--- config.mk ---
export PLATFORM = ihp-sg13g2
export DESIGN_NAME = tone_divider_bank
export DESIGN_NICKNAME = d
export VERILOG_FILES = /design/src/rtl/synth_div_pkg.sv /design/src/rtl/tone_divider_bank_div_channel.sv /design/src/rtl/tone_divider_bank.sv
export SDC_FILE = /design/constraint.sdc
export NUM_CORES = 1
export LEC_CHECK = 0
export BUFFER_PORTS_ARGS = -buffer_cell sg13g2_buf_4
export CAP_MARGIN = 10
export CORE_UTILIZATION = 45
export CTS_BUF_LIST = sg13g2_buf_2
export DETAILED_ROUTE_END_ITERATION = 6
export PLACE_DENSITY = 0.58
export SYNTH_ARGS = -nofsm -noshare
export SYNTH_HDL_FRONTEND = slang
export SYNTH_SLANG_ARGS = --single-unit
--- constraint.sdc ---
create_clock -name clk -period 2.61 [get_ports clk]
set_clock_uncertainty 0.1 [all_clocks]
set_input_delay 0.783 -clock clk [delete_from_list [all_inputs] [get_ports clk]]
set_output_delay 0.783 -clock clk [all_outputs]
set_load 0.005 [all_outputs]
--- src/rtl/synth_div_pkg.sv ---
// synth_div_pkg: shared constants and channel-index width helper for the tone divider bank
package synth_div_pkg;
  localparam int DEF_CNT_W = 21;
  localparam int DEF_DIV = 50;
  function automatic int ch_width(input int n);
    return (n <= 1) ? 1 : $clog2(n);
  endfunction
endpackage

--- src/rtl/tone_divider_bank_div_channel.sv ---
// div_channel: one divider (clk, rst async low, ce, sync, load/load_div shadow write -> wave, tick, pending); new divisors apply only on a half-period boundary
module div_channel
  import synth_div_pkg::*;
#(
  parameter int CNT_W = DEF_CNT_W,
  parameter int DEFAULT_DIV = DEF_DIV
) (
  input  logic             clk,
  input  logic             rst,
  input  logic             ce,
  input  logic             sync,
  input  logic             load,
  input  logic [CNT_W-1:0] load_div,
  output logic             wave,
  output logic             tick,
  output logic             pending
);
  logic [CNT_W-1:0] cnt_q, cnt_d, div_q, div_d, shadow_q, shadow_d;
  logic wave_q, wave_d, tick_q, tick_d, pend_q, pend_d;
  logic at_end;
  assign at_end = cnt_q == div_q - CNT_W'(1);
  always_comb begin
    cnt_d = cnt_q;
    wave_d = wave_q;
    tick_d = 1'b0;
    div_d = div_q;
    shadow_d = load ? load_div : shadow_q;
    pend_d = pend_q | load;
    if (sync) begin
      cnt_d = '0;
      wave_d = 1'b0;
    end else if (div_q == '0) begin
      cnt_d = '0;
      wave_d = 1'b0;
      div_d = pend_q ? shadow_q : div_q;
      pend_d = pend_d & ~pend_q;
    end else if (ce) begin
      cnt_d = at_end ? '0 : cnt_q + CNT_W'(1);
      tick_d = at_end;
      wave_d = !at_end ? wave_q : (pend_q && shadow_q == '0) ? 1'b0 : ~wave_q;
      div_d = (at_end && pend_q) ? shadow_q : div_q;
      pend_d = (at_end && pend_q) ? 1'b0 : pend_d;
    end
  end
  always_ff @(posedge clk or negedge rst) begin
    if (!rst) begin
      cnt_q <= '0;
      wave_q <= 1'b0;
      tick_q <= 1'b0;
      div_q <= CNT_W'(DEFAULT_DIV);
      shadow_q <= '0;
      pend_q <= 1'b0;
    end else begin
      cnt_q <= cnt_d;
      wave_q <= wave_d;
      tick_q <= tick_d;
      div_q <= div_d;
      shadow_q <= shadow_d;
      pend_q <= pend_d;
    end
  end
  assign wave = wave_q;
  assign tick = tick_q;
  assign pending = pend_q;
endmodule

--- src/rtl/tone_divider_bank.sv ---
// tone_divider_bank: CHANNELS glitch-free tone dividers (clk, rst async low, ce, sync, cfg_valid/cfg_ready/cfg_ch/cfg_div write port -> wave, tick, pending)
module tone_divider_bank
  import synth_div_pkg::*;
#(
  parameter int CHANNELS = 4,
  parameter int CNT_W = DEF_CNT_W,
  parameter int DEFAULT_DIV = DEF_DIV,
  localparam int CH_W = ch_width(CHANNELS)
) (
  input  logic                clk,
  input  logic                rst,
  input  logic                ce,
  input  logic                sync,
  input  logic                cfg_valid,
  output logic                cfg_ready,
  input  logic [CH_W-1:0]     cfg_ch,
  input  logic [CNT_W-1:0]    cfg_div,
  output logic [CHANNELS-1:0] wave,
  output logic [CHANNELS-1:0] tick,
  output logic [CHANNELS-1:0] pending
);
  logic [2**CH_W-1:0] pend_x;
  logic [CHANNELS-1:0] load;
  always_comb begin
    pend_x = '0;
    pend_x[CHANNELS-1:0] = pending;
  end
  assign cfg_ready = ~pend_x[cfg_ch];
  for (genvar g = 0; g < CHANNELS; g++) begin : g_ch
    assign load[g] = cfg_valid & cfg_ready & (cfg_ch == CH_W'(g));
    div_channel #(
      .CNT_W(CNT_W),
      .DEFAULT_DIV(DEFAULT_DIV)
    ) u_ch (
      .clk(clk),
      .rst(rst),
      .ce(ce),
      .sync(sync),
      .load(load[g]),
      .load_div(cfg_div),
      .wave(wave[g]),
      .tick(tick[g]),
      .pending(pending[g])
    );
  end
endmodule

==> results of run 1 <==
==> power by group through the flow <==
stage | logic (W) | clock network (W) | registers, W
after floorplan | 0.000370 | 0 | 0.00613
after global placement | 0.000555 | 0 | 0.00623
after detailed placement | 0.000557 | 0 | 0.00624
after CTS | 0.000559 | 0.00168 | 0.00615
after global routing | 0.000618 | 0.00188 | 0.00618
final | 0.000553 | 0.00167 | 0.00615
==> stage by stage <==
| step | hold slack, ps | total power (W) | util, % | instance area, um^2 |
|---|---|---|---|---|
| after floorplan | 179 | 0.00650 | - | 28800 |
| after global placement | 207 | 0.00679 | 44.4 | 27900 |
| after detailed placement | 210 | 0.00680 | 44.4 | 27900 |
| after CTS | 207 | 0.00839 | 45.8 | 28900 |
| after global routing | 212 | 0.00868 | 45.8 | 28900 |
| final | 188 | 0.00837 | 45.8 | 28900 |
==> worst max-delay path by stage <==
stage / from / endpoint / slack, ps / cells after the start
after floorplan: ce / g_ch[3].u_ch.div_q[2]$_DFFE_PN0P_ / 440 / 9
after global placement: ce / g_ch[2].u_ch.cnt_q[19]$_DFFE_PN0P_ / 130 / 8
after detailed placement: ce / g_ch[2].u_ch.div_q[3]$_DFFE_PN0P_ / 70 / 8
after CTS: g_ch[2].u_ch.div_q[4]$_DFFE_PN1P_ / g_ch[2].u_ch.div_q[3]$_DFFE_PN0P_ / 150 / 10
after global routing: g_ch[2].u_ch.div_q[2]$_DFFE_PN0P_ / g_ch[2].u_ch.div_q[15]$_DFFE_PN0P_ / 30 / 11
final: g_ch[3].u_ch.div_q[9]$_DFFE_PN0P_ / g_ch[3].u_ch.div_q[11]$_DFFE_PN0P_ / 200 / 9
==> cell usage in the layout (no fill, tap or decap), types with 14 or more instances in the layout <==
cell      instances
nor4_2           18
buf_1           106
nor4_1           48
dfrbpq_1        264
nand2_1         103
xnor2_1          74
nand4_1          38
nor2_1          161
xor2_1           70
a221oi_1         14
a22oi_1          17
and2_1           39
nand2b_1         27
mux2_1          125
nand3_1          59
inv_1           126
nor3_1           62
buf_4            43
buf_2            91
nor2b_1          24
or2_1            17
nand3b_1         18
o21ai_1         100
and4_1           19
a21oi_1          40
==> sequential cells by signal, summed over array words and instances (netlist names) <==
| register | cells |
|---|---|
| g_ch.u_ch.cnt_q | 84 |
| g_ch.u_ch.pending | 4 |
| g_ch.u_ch.shadow_q | 84 |
| g_ch.u_ch.wave | 4 |
| g_ch.u_ch.div_q | 84 |
| g_ch.u_ch.tick | 4 |
==> cell families (layout without fill, tap and decap cells) <==
logic type      count (synthesis)  in the layout  synth area share, %
compound gates                187            187                 6.48
xor+xnor                      144            144                 7.25
buf+inv                       325            374                 10.3
flops                         264            264                 44.9
mux                           126            126                 8.00
simple gates                  696            696                 23.1
==> critical path, delay by kind of cell (launching register included) <==
kind,cells,cell delay [ps]
and+or+nand+nor,4,800
AOI/OAI and AO/OA,2,530
muxes,2,390
DFF,1,250
buffers and inverters,1,210
==> layer usage <==
metal	routed length (um)	global-route usage (%)	vias to the layer above
Metal4	807	0	4
Metal2	27600	19.8	5285
Metal3	22800	13.1	164
Metal1	-	-	6075
Metal5	23	0	-
==> cell type report <==
class	instances	area share, %
clock buffers	81	2.54
repair buffers	162	5.38
inverters	97	1.83
flip-flops and latches	264	44.8
multi-input cells	1153	44.8
clock inverters	34	0.672
==> metrics.md, run 1 <==
| Metric | Value |
|---|---|
| Post-synth top area share | `approximately 45%` |
| Root buf cell | `buf_2` |
| Core area | `approximately 63,000 um^2` |
| Initial antenna violation count | `1` |
| Max-fanout violation count | `1` |
| Hold_sp | `g_ch[2].u_ch.shadow_q[2]$_DFFE_PN0P_` |
| Failing checks | `fanout limit` |
| Synth Cell Area | `28,800 um^2` |
| Die ar. | `slightly above 80,000 um^2` |
| Post-CTS Resized | `0` |
| Synth warn | `1` |
| Status | `finished with violations` |
| Clock share of power | `between 20% and 30%` |
| Reg clk slew, reported paths | `about 60 ps` |
| Grt total ovfl | `0` |
| Inst Count DP | `around 1.7k` |
| Area leader, netlist | `dfrbpq_1` |
| Final hold violation count | `0` |
| Netlist cell types | `38` |
| Endpoint, Worst Hold | `g_ch[2].u_ch.div_q[2]$_DFFE_PN0P_` |
| Min Tclk post-route | `2410 ps` |
| Post-synth net total | `around 1.8k` |
| Worst slew pin tran | `568 ps` |
| Max-slew headroom | `77.4%` |
| DR vias | `roughly 12k` |
| Pre-CTS setup slack | `about 65 ps` |
| Worst skew pair latency | `about 510 ps` |
| Area grow syn2layout | `0.170%` |
| Critical Path AT | `between 2000 and 3000 ps` |
| Final setup fails | `0` |
| Post-CTS Setup Bufs | `0` |
| Ys flop type | `dfrbpq_1` |
| First-pass GRT wire length | `a little over 80,000 um` |
| Pre-antenna DRT Iters | `4` |
| Via density | `6.44` |
| R2R Setup Slk | `slightly above 200 ps` |
| Drt drc | `0` |
| Number of fill cells | `3,736` |
| Worst stage delay on the critical path | `~280 ps` |
| Row cnt | `66` |
| CTS Sinks | `264` |
| Syn Area/Cell | `roughly 17 um^2` |
| Antenna Nets Post-Route | `0` |
| Drt initial violations | `555` |
| # nets final | `roughly 1.8k` |
| Peak Freq | `~420 MHz` |
| Pwr dens | `between 200 and 300 nW/um^2` |
| Most frequent cell after synthesis | `dfrbpq_1` |
| Initial Util | `between 40% and 50%` |
| Non-filler cells, final | `1,791` |
| Reg2Reg Depth | `9` |
| GPL Wtd Cong | `between 0.4 and 0.5` |
| Reg-to-reg startpoint | `g_ch[3].u_ch.div_q[9]$_DFFE_PN0P_` |
| Largest cells by area after synthesis | `dfrbpq_1, mux2_1, nor2_1` |
| Seq cells post-synth | `264` |
| Min-Delay Path Class | `flip-flop to flip-flop` |
| TAP cells | `0` |
| Top cells by count, synth | `dfrbpq_1, nor2_1, buf_1, mux2_1, nand2_1` |
| Register share of total power | `about three quarters` |
| Htree depth | `4` |
| CTS Buf Count | `just under 80` |
| Register Area | `approximately 13,000 um^2` |
| Diode count | `0` |
| Final-report max-slew violation count | `0` |
| Seq/Total Area, Yosys | `44.9%` |
| Hold Buf Count CTS | `0` |
| DR WL/cell | `approximately 29 um` |
| RSZ-0062 raised after global routing | `false` |
| Hold Path Stages | `1` |
| Largest fanout on the critical path | `8` |
| Internal | `between 0.006 and 0.007 W` |
| Max-Cap Viols | `0` |
| WP data required | `around 2900 ps` |
| R2R Path End | `g_ch[3].u_ch.div_q[11]$_DFFE_PN0P_` |
| Share of cells above drive strength 1 | `10.6%` |
| Die W | `around 290 um` |
| Critical-path top delay cell | `nand4_1` |
| Sw power | `~0.0015 W` |
| Vias in the first global route | `11.8k` |
| Die H | `roughly 290 um` |
| Critical Path Start Type | `flip-flop` |
| Final worst-path cycle share | `between 90 and 100%` |
| Clk buf depth | `3` |
| DP HPWL | `39,400 um` |
| Total Routing Usage GR | `8.07%` |
| Multi-input logic area | `around 13,000 um^2` |
| Final worst slack | `205 ps` |
| Worst vdd rail ir drop | `between 0.003 and 0.004 V` |
| Setup_tns | `0 ps` |
| Top Ports | `41` |
| Leakage | `roughly 2200 nW` |
| CTS tree | `built` |
| Crit path kind | `flip-flop to flip-flop` |
| Switching Fraction | `between 10% and 20%` |
| Cells after Synth | `approximately 1.7k` |
| Critical path capture point type | `flip-flop` |
| Crit-path cells | `nor3_2, nand3_1, nor3_2, mux2_1, a221oi_1, nand4_1, a21oi_2, buf_1, mux2_1` |
| Largest net degree at the start of global routing | `17` |
| Total wire length | `~50,000 um` |
| Port Buffers | `40` |
| Gate power share | `6.6%` |
Power figures use the tool's default switching activity.
==> run 2: changes to the inputs <==
Settings changed: PLACE_DENSITY 0.58 to 0.59, SYNTH_HIERARCHICAL from default to 1.
==> run 2 against run 1 <==
  * The flow still finishes with violations (fanout limit)
  * Sequential cell count unchanged
  * Synthesized cell count shrank 11%
  * Hold slack improved by 23 ps
  * Die area down 7.8%
  * Via count decreased by 1.5%
  * First-iteration DRC count decreased by 0.72%
  * Area after synthesis is 8.8% lower
  * Register-to-register slack better by 190 ps
  * Critical path depth shrank 1
  * Total power rose by 6.2%
==> metrics.md, run 2 <==
| Metric | Value |
|---|---|
| Status | `finished with violations` |
| Failing checks | `fanout limit` |
| Area grow syn2layout | `7.41%` |
| Max-fanout violation count | `1 (unchanged)` |
| Netlist cell types | `32 (-16%)` |
| PnR Total Power | `0.00889 W (+6.2%)` |
| Min Tclk post-route | `2210 ps (-190 ps)` |
| Seq/Total Area, Yosys | `49.2% (+4.3 points)` |
| Hold Path Stages | `2 (+1)` |
| Total Routing Usage GR | `8.64% (+0.57 points)` |
| Inst Count DP | `1,660 (-0.90%)` |
| Grt total ovfl | `0 (unchanged)` |
| Diode count | `0 (unchanged)` |
| Htree depth | `4 (unchanged)` |
| Die W | `277 um (-4.0%)` |
| Leakage | `1920 nW (-15%)` |
| Synth Cell Area | `26,300 um^2 (-8.8%)` |
| Clk buf depth | `3 (unchanged)` |
| Worst stage delay on the critical path | `360 ps (+80 ps)` |
| Syn Area/Cell | `16.9 um^2 (+2.3%)` |
| Hold Buf Count CTS | `0 (unchanged)` |
| Critical Path Start Type | `flip-flop` |
| Vias in the first global route | `11.6k (-1.3%)` |
| Post-synthesis simple-gate area fraction | `24.5% (+1.3 points)` |
| TAP cells | `0 (unchanged)` |
| Root buf cell | `buf_2` |
| Via density | `6.43 (-0.12%)` |
| Top Ports | `41 (unchanged)` |
| R2R Path End | `g_ch[0].u_ch/div_q[0]$_DFFE_PN0P_` |
| Worst slew pin tran | `457 ps (-111 ps)` |
| Antenna Nets Post-Route | `0 (unchanged)` |
| Ys flop type | `dfrbpq_1` |
| Area leader, netlist | `dfrbpq_1` |
| WP data required | `2870 ps (about the same)` |
| GPL Wtd Cong | `0.498 (+6.7%)` |
| Cells after Synth | `1,553 (-11%)` |
| Top delay family on crit path | `simple AND/OR/NAND/NOR gates` |
| Mux cell area share after synthesis | `6.77% (-1.2 points)` |
| Die H | `277 um (-4.0%)` |
| Crit path kind | `flip-flop to flip-flop` |
| Pwr dens | `315 nW/um^2 (+8.7%)` |
| Largest family of logic cells by synthesized area | `simple AND/OR/NAND/NOR gates` |
| Reg clk slew, reported paths | `50 ps (about the same)` |
| First-pass GRT wire length | `78,400 um (-2.6%)` |
| Port Buffers | `40 (unchanged)` |
| Number of fill cells | `3,392 (-9.2%)` |
| Most frequent cells in the layout | `dfrbpq_1, nor2_1, o21ai_1, inv_1, nand2_1` |
| Initial Util | `45.8% (about the same)` |
| Share of cells above drive strength 1 | `9.51% (-1.0 points)` |
| Non-filler cells, final | `1,766 (-1.4%)` |
| Hold_sp | `g_ch[1].u_ch/shadow_q[14]$_DFFE_PN0P_` |
| Post-synth top area share | `49.2% (+4.3 points)` |
| Pre-antenna DRT Iters | `4 (unchanged)` |
| Post-CTS Resized | `0 (unchanged)` |
| Critical path capture point type | `flip-flop` |
| Top cells by count, synth | `dfrbpq_1, nor2_1, o21ai_1` |
| Post-CTS Setup Bufs | `0 (unchanged)` |
| # nets final | `1,771 (-0.78%)` |
| Final-report max-slew violation count | `0 (unchanged)` |
| CTS Buf Count | `81 (+2.5%)` |
| Core area | `57,400 um^2 (-8.9%)` |
| Seq cells post-synth | `264 (unchanged)` |
| Largest regs | `g_ch.u_ch/cnt_q: 84 flops, g_ch.u_ch/div_q: 84 flops, g_ch.u_ch/shadow_q: 84 flops` |
| Max-slew headroom | `81.8% (+4.4 points)` |
| Post-synth net total | `1,581 (-11%)` |
| XOR/XNOR Fraction of Synth Area | `8.17% (+0.92 points)` |
| Register Area | `12,900 um^2 (unchanged)` |
| Synth warn | `7 (+6)` |
| Drt initial violations | `551 (-0.72%)` |
| Critical Path AT | `2470 ps (-180 ps)` |
| Row cnt | `63 (-4.5%)` |
| CTS Sinks | `264 (unchanged)` |
| Total wire length | `50,300 um (-1.8%)` |
| Peak Freq | `451 MHz (+8.6%)` |
| R2R Setup Slk | `400 ps (+190 ps)` |
| Largest fanout on the critical path | `7 (-1)` |
| Worst vdd rail ir drop | `0.00621 V (+58%)` |
| Die ar. | `76,600 um^2 (-7.8%)` |
| Most frequent cell after synthesis | `dfrbpq_1` |
| Multi-input logic area | `12,400 um^2 (-4.2%)` |
| Final hold violation count | `0 (unchanged)` |
| Crit-path cells | `nor4_2, and3_2, xnor2_1, nand4_1, nor4_2, a21oi_2, buf_1, mux2_1` |
| Setup_tns | `0 ps (unchanged)` |
| Compound-Gate Fraction of Synth Area | `7.73% (+1.2 points)` |
| Reg-to-reg startpoint | `g_ch[0].u_ch/div_q[8]$_DFFE_PN0P_` |
| Largest net degree at the start of global routing | `17 (unchanged)` |
| Largest cells by area after synthesis | `dfrbpq_1, mux2_1, o21ai_1` |
| DP HPWL | `38,100 um (-3.5%)` |
| Min-Delay Path Class | `flip-flop to flip-flop` |
| Drt drc | `0 (unchanged)` |
| DR WL/cell | `28.5 um (-0.46%)` |
| DR vias | `11.4k (-1.5%)` |
| Reg2Reg Depth | `8 (-1)` |
| RSZ-0062 raised after global routing | `false` |
| Crit path from | `g_ch[0].u_ch/div_q[8]$_DFFE_PN0P_` |
| Critical-path top delay cell | `nor4_2` |
| CTS tree | `built` |
| Final worst-path cycle share | `84.9% (-7.3 points)` |
| Endpoint, Worst Hold | `g_ch[1].u_ch/div_q[14]$_DFFE_PN0P_` |
| Max-Cap Viols | `0 (unchanged)` |
| Final setup fails | `0 (unchanged)` |
| Most common cell after layout, fill and taps aside | `dfrbpq_1` |
| Most used cell, CP | `nor4_2` |
| Initial antenna violation count | `1 (unchanged)` |
| Worst skew pair latency | `490 ps (-20 ps)` |
| Buf/Inv on CP | `1 (unchanged)` |
-- run 2: how the worst max path moves through the flow --
stage,slack (ps),depth (start not counted),endpoint
2_1_floorplan,690,9,g_ch[0].u_ch/div_q[2]$_DFFE_PN0P_
3_5_place_dp,210,10,g_ch[0].u_ch/div_q[7]$_DFFE_PN0P_
5_1_grt,200,9,g_ch[1].u_ch/div_q[0]$_DFFE_PN0P_
6_report,400,8,g_ch[0].u_ch/div_q[0]$_DFFE_PN0P_
4_1_cts,380,9,g_ch[1].u_ch/div_q[8]$_DFFE_PN0P_
3_3_place_gp,260,10,g_ch[0].u_ch/div_q[0]$_DFFE_PN0P_
-- run 2: per-layer routing --
metal | GRT usage [%] | part of all wire [%] | routed length [um]
Metal2 | 20.6 | 53 | 26700
Metal3 | 14.4 | 45 | 22900
Metal4 | 0.130 | 1.4 | 685
Metal5 | 0 | 0.028 | 14
-- run 2: area by class of cell --
cell class	count	share of cell area [%]
Clock inverter	25	0.501
Clock buffer	81	2.60
Sequential cell	264	45.8
Inverter	114	2.20
Timing Repair Buffer	147	5.00
Multi-Input combinational cell	1135	43.9
-- run 2: stage by stage --
stage	hold WS, ps	worst slack, ps	util [%]	cell area [um^2]
finish	211	395	49.2	28200
floorplan	188	694	-	26300
detailed placement	211	213	47.7	27400
global placement	203	258	47.7	27400
global route	236	197	49.2	28200
CTS	222	384	49.2	28200
-- run 2: worst reg2reg max path, stage by stage (launching register included) --
cell      delay (ps)
dfrbpq_1         270
nor4_2           360
and3_2           270
xnor2_1          120
nand4_1          210
nor4_2           280
a21oi_2          140
buf_1            190
mux2_1           160
-- run 2: power breakdown --
part	switching [W]	internal (W)	total [W]
clock network	0.000995	0.000639	0.00163
registers	0.000248	0.00624	0.00649
logic	0.000427	0.000340	0.000768
total	0.00167	0.00722	0.00889
-- run 2: cells by family after synthesis --
group,count (synthesis)
muxes,97
buffers and inverters,154
DFF,264
xor gates and xnor gates,148
and+or+nand+nor,678
AOI/OAI and AO/OA,212
==> run 3: changes to the inputs <==
Settings changed: PLACE_DENSITY 0.59 to 0.61.
Clock period 2.61 ns to 1.95 ns, I/O delays scaled along.
==> run 3 against run 2 <==
  * The flow finishes with violations (fanout limit, setup timing)
  * Routed wire length up 5.5%
  * Final area increased by 6.9%
  * Critical path depth up 4
  * Largest cell class unchanged
  * Clock-buffer cell count is the same
  * Largest power group unchanged
  * Global-route usage increased by 0.31 points
  * Sequential cell count stayed put
==> metrics.md, run 3 (synthesized netlist as in run 2, its figures left out) <==
| Metric | Value |
|---|---|
| Status | `finished with violations` |
| Failing checks | `fanout limit, setup timing` |
| DP HPWL | `40,100 um (+5.4%)` |
| Reg2Reg Depth | `12 (+4)` |
| # nets final | `1,927 (+8.8%)` |
| Metal2 WL | `27,300 um (+2.0%)` |
| Max-slew headroom | `84.6% (+2.8 points)` |
| Multi-input logic area | `12,600 um^2 (+1.8%)` |
| Die W | `277 um (unchanged)` |
| Routed Metal4 length | `1720 um (+150%)` |
| Diode count | `0 (unchanged)` |
| Gate power share | `9.0% (+0.4 points)` |
| Number of fill cells | `3,204 (-5.5%)` |
| Peak Freq | `511 MHz (+13%)` |
| Inst Count DP | `1,773 (+6.8%)` |
| Most common cell after layout, fill and taps aside | `dfrbpq_1` |
| Most frequent cells in the layout | `dfrbpq_1, buf_1, o21ai_1, inv_1, nor2_1` |
| Htree depth | `4 (unchanged)` |
| Largest fanout on the critical path | `6 (-1)` |
| Pwr dens | `399 nW/um^2 (+27%)` |
| Drt initial violations | `723 (+31%)` |
| Min Tclk post-route | `1960 ps (-260 ps)` |
| Final worst-path cycle share | `100% (+15 points)` |
| Port Buffers | `40 (unchanged)` |
| Crit path kind | `flip-flop to flip-flop` |
| DR WL/cell | `27.5 um (-3.5%)` |
| Final hold violation count | `0 (unchanged)` |
| Hold WS | `184 ps (-26.6 ps)` |
| DR vias | `12.2k (+7.4%)` |
| WL Metal3 | `24,000 um (+5.1%)` |
| Antenna Nets Post-Route | `0 (unchanged)` |
| R2R Path End | `g_ch[1].u_ch/div_q[4]$_DFFE_PN1P_` |
| Initial Util | `45.8% (unchanged)` |
| Vias in the first global route | `12.2k (+4.7%)` |
| Critical-path top delay cell | `dfrbpq_1` |
| Critical Path Start Type | `flip-flop` |
| Critical path depth | `12 (+4)` |
| Largest net degree at the start of global routing | `17 (unchanged)` |
| Crit path from | `g_ch[1].u_ch/div_q[5]$_DFFE_PN1P_` |
| Buf/Inv on CP | `4 (+3)` |
| Reg clk slew, reported paths | `60 ps (about the same)` |
| Worst slew pin tran | `387 ps (-69.7 ps)` |
| Crit-path cells | `nand3b_1, buf_4, nor4_2, buf_2, nand3_1, mux2_2, nand4_1, buf_2, nor4_2, a21oi_2, buf_8, mux2_1` |
| Top delay family on crit path | `simple AND/OR/NAND/NOR gates` |
| Die ar. | `76,600 um^2 (unchanged)` |
| Final-report max-slew violation count | `0 (unchanged)` |
| First-pass GRT wire length | `81,300 um (+3.6%)` |
| Core area | `57,400 um^2 (unchanged)` |
| Hold Buf Count CTS | `0 (unchanged)` |
| CTS Buf Count | `80 (-1.2%)` |
| Internal | `0.00972 W (+35%)` |
| Worst vdd rail ir drop | `0.00603 V (-2.9%)` |
| Critical Path AT | `2200 ps (-270 ps)` |
| RSZ-0062 raised after global routing | `true` |
| Critical path capture point type | `flip-flop` |
| Register share of total power | `72.1% (-0.9 points)` |
| Largest regs | `g_ch.u_ch/cnt_q: 84 flops, g_ch.u_ch/div_q: 84 flops, g_ch.u_ch/shadow_q: 84 flops` |
| Non-filler cells, final | `1,931 (+9.3%)` |
| Clk buf depth | `3 (unchanged)` |
| Via density | `6.31 (-1.8%)` |
| Final worst slack | `-5.34 ps (-400 ps)` |
| Row cnt | `63 (unchanged)` |
| CTS Sinks | `264 (unchanged)` |
| Total Routing Usage GR | `8.96% (+0.31 points)` |
| Drt drc | `0 (unchanged)` |
| R2R Setup Slk | `-5 ps (-400 ps)` |
| Min-Delay Path Class | `primary input to flip-flop` |
| Total wire length | `53,000 um (+5.5%)` |
| Max-Cap Viols | `0 (unchanged)` |
| Share of cells above drive strength 1 | `14.8% (+5.2 points)` |
| Initial antenna violation count | `1 (unchanged)` |
| Root buf cell | `buf_2` |
| Switching Fraction | `19.3% (+0.50 points)` |
| Grt total ovfl | `0 (unchanged)` |
| Pre-antenna DRT Iters | `5 (+1)` |
| Die H | `277 um (unchanged)` |
| Sw power | `0.00232 W (+39%)` |
| Area grow syn2layout | `14.8%` |
| Worst skew pair latency | `490 ps (about the same)` |
| Worst stage delay on the critical path | `200 ps (-160 ps)` |
| Crit path capture | `g_ch[1].u_ch/div_q[4]$_DFFE_PN1P_` |
| TAP cells | `0 (unchanged)` |
| Final setup fails | `5 (+5)` |
| GPL Wtd Cong | `0.490 (-1.5%)` |
| Leakage | `1850 nW (-3.6%)` |
| Top Ports | `41 (unchanged)` |
| Clock share of power | `18.8% (+0.4 points)` |
| Reg-to-reg startpoint | `g_ch[1].u_ch/div_q[5]$_DFFE_PN1P_` |
| Max-fanout violation count | `1 (unchanged)` |
| WP data required | `2190 ps (-680 ps)` |
| Register Area | `13,000 um^2 (+0.15%)` |
| CTS tree | `built` |
-- run 3: changes by cell type in the layout (fill, tap and decap cells not counted), sizes merged --
cell,change
buf,+157
inv,+8
-- run 3: worst min path at each step --
stage	endpoint	from	depth (start not counted)	slack (ps)
after CTS	g_ch[2].u_ch/shadow_q[12]$_DFFE_PN0P_	cfg_div[12]	3	160
after global placement	g_ch[2].u_ch/div_q[19]$_DFFE_PN0P_	g_ch[2].u_ch/shadow_q[19]$_DFFE_PN0P_	2	210
after floorplan	g_ch[0].u_ch/div_q[15]$_DFFE_PN0P_	g_ch[0].u_ch/div_q[15]$_DFFE_PN0P_	2	190
after global routing	g_ch[2].u_ch/shadow_q[12]$_DFFE_PN0P_	cfg_div[12]	3	110
after detailed placement	g_ch[3].u_ch/div_q[11]$_DFFE_PN0P_	g_ch[3].u_ch/shadow_q[11]$_DFFE_PN0P_	2	210
final	g_ch[2].u_ch/shadow_q[12]$_DFFE_PN0P_	cfg_div[12]	3	180
-- run 3: power groups by stage --
stage	logic (W)	clock network [W]	registers (W)
final	0.00109	0.00227	0.00868
after global routing	0.00121	0.00254	0.00873
after global placement	0.00104	0	0.00880
after detailed placement	0.00106	0	0.00880
after floorplan	0.000642	0	0.00867
after CTS	0.00107	0.00227	0.00868
-- run 3: worst reg2reg max path: stages, from the launching register on --
cell	delay, ps
dfrbpq_1	200
nand3b_1	80
buf_4	100
nor4_2	170
buf_2	130
nand3_1	90
mux2_2	180
nand4_1	120
buf_2	120
nor4_2	140
a21oi_2	140
buf_8	130
mux2_1	120
-- run 3: layer usage --
layer / vias to the layer above / global-route usage [%] / share of wire [%]
Metal5: - / 0 / 0.064
Metal4: 4 / 0.152 / 3.2
Metal3: 245 / 14.9 / 45
Metal2: 5627 / 21.3 / 51
Metal1: 6318 / - / -
-- run 3: cell type report --
| type | instances | area share, % |
|---|---|---|
| flip-flops and latches | 264 | 42.9 |
| multi-input cells | 1135 | 41.8 |
| repair buffers | 304 | 10.2 |
| clock buffers | 81 | 2.43 |
| inverters | 114 | 2.06 |
| clock inverters | 33 | 0.613 |
-- run 3: timing repair --
item / CTS / global route
endpoints found under the setup margin: 31 / 177
gates resized for setup: 0 / 83
pin swaps: 2 / 60
setup buffers: 2 / 45
-- run 3: through the flow --
step | area, um^2 | power, W | setup TNS (ps) | util (%) | setup WS [ps]
2_1_floorplan | 26300 | 0.00931 | 0 | - | 198
3_3_place_gp | 28500 | 0.00984 | -1880 | 49.6 | -45.5
3_5_place_dp | 28500 | 0.00986 | -3830 | 49.6 | -64.7
4_1_cts | 29400 | 0.0120 | 0 | 51.3 | 1.44
5_1_grt | 30200 | 0.0125 | -8890 | 52.6 | -134
6_report | 30200 | 0.0120 | -17.8 | 52.6 | -5.34
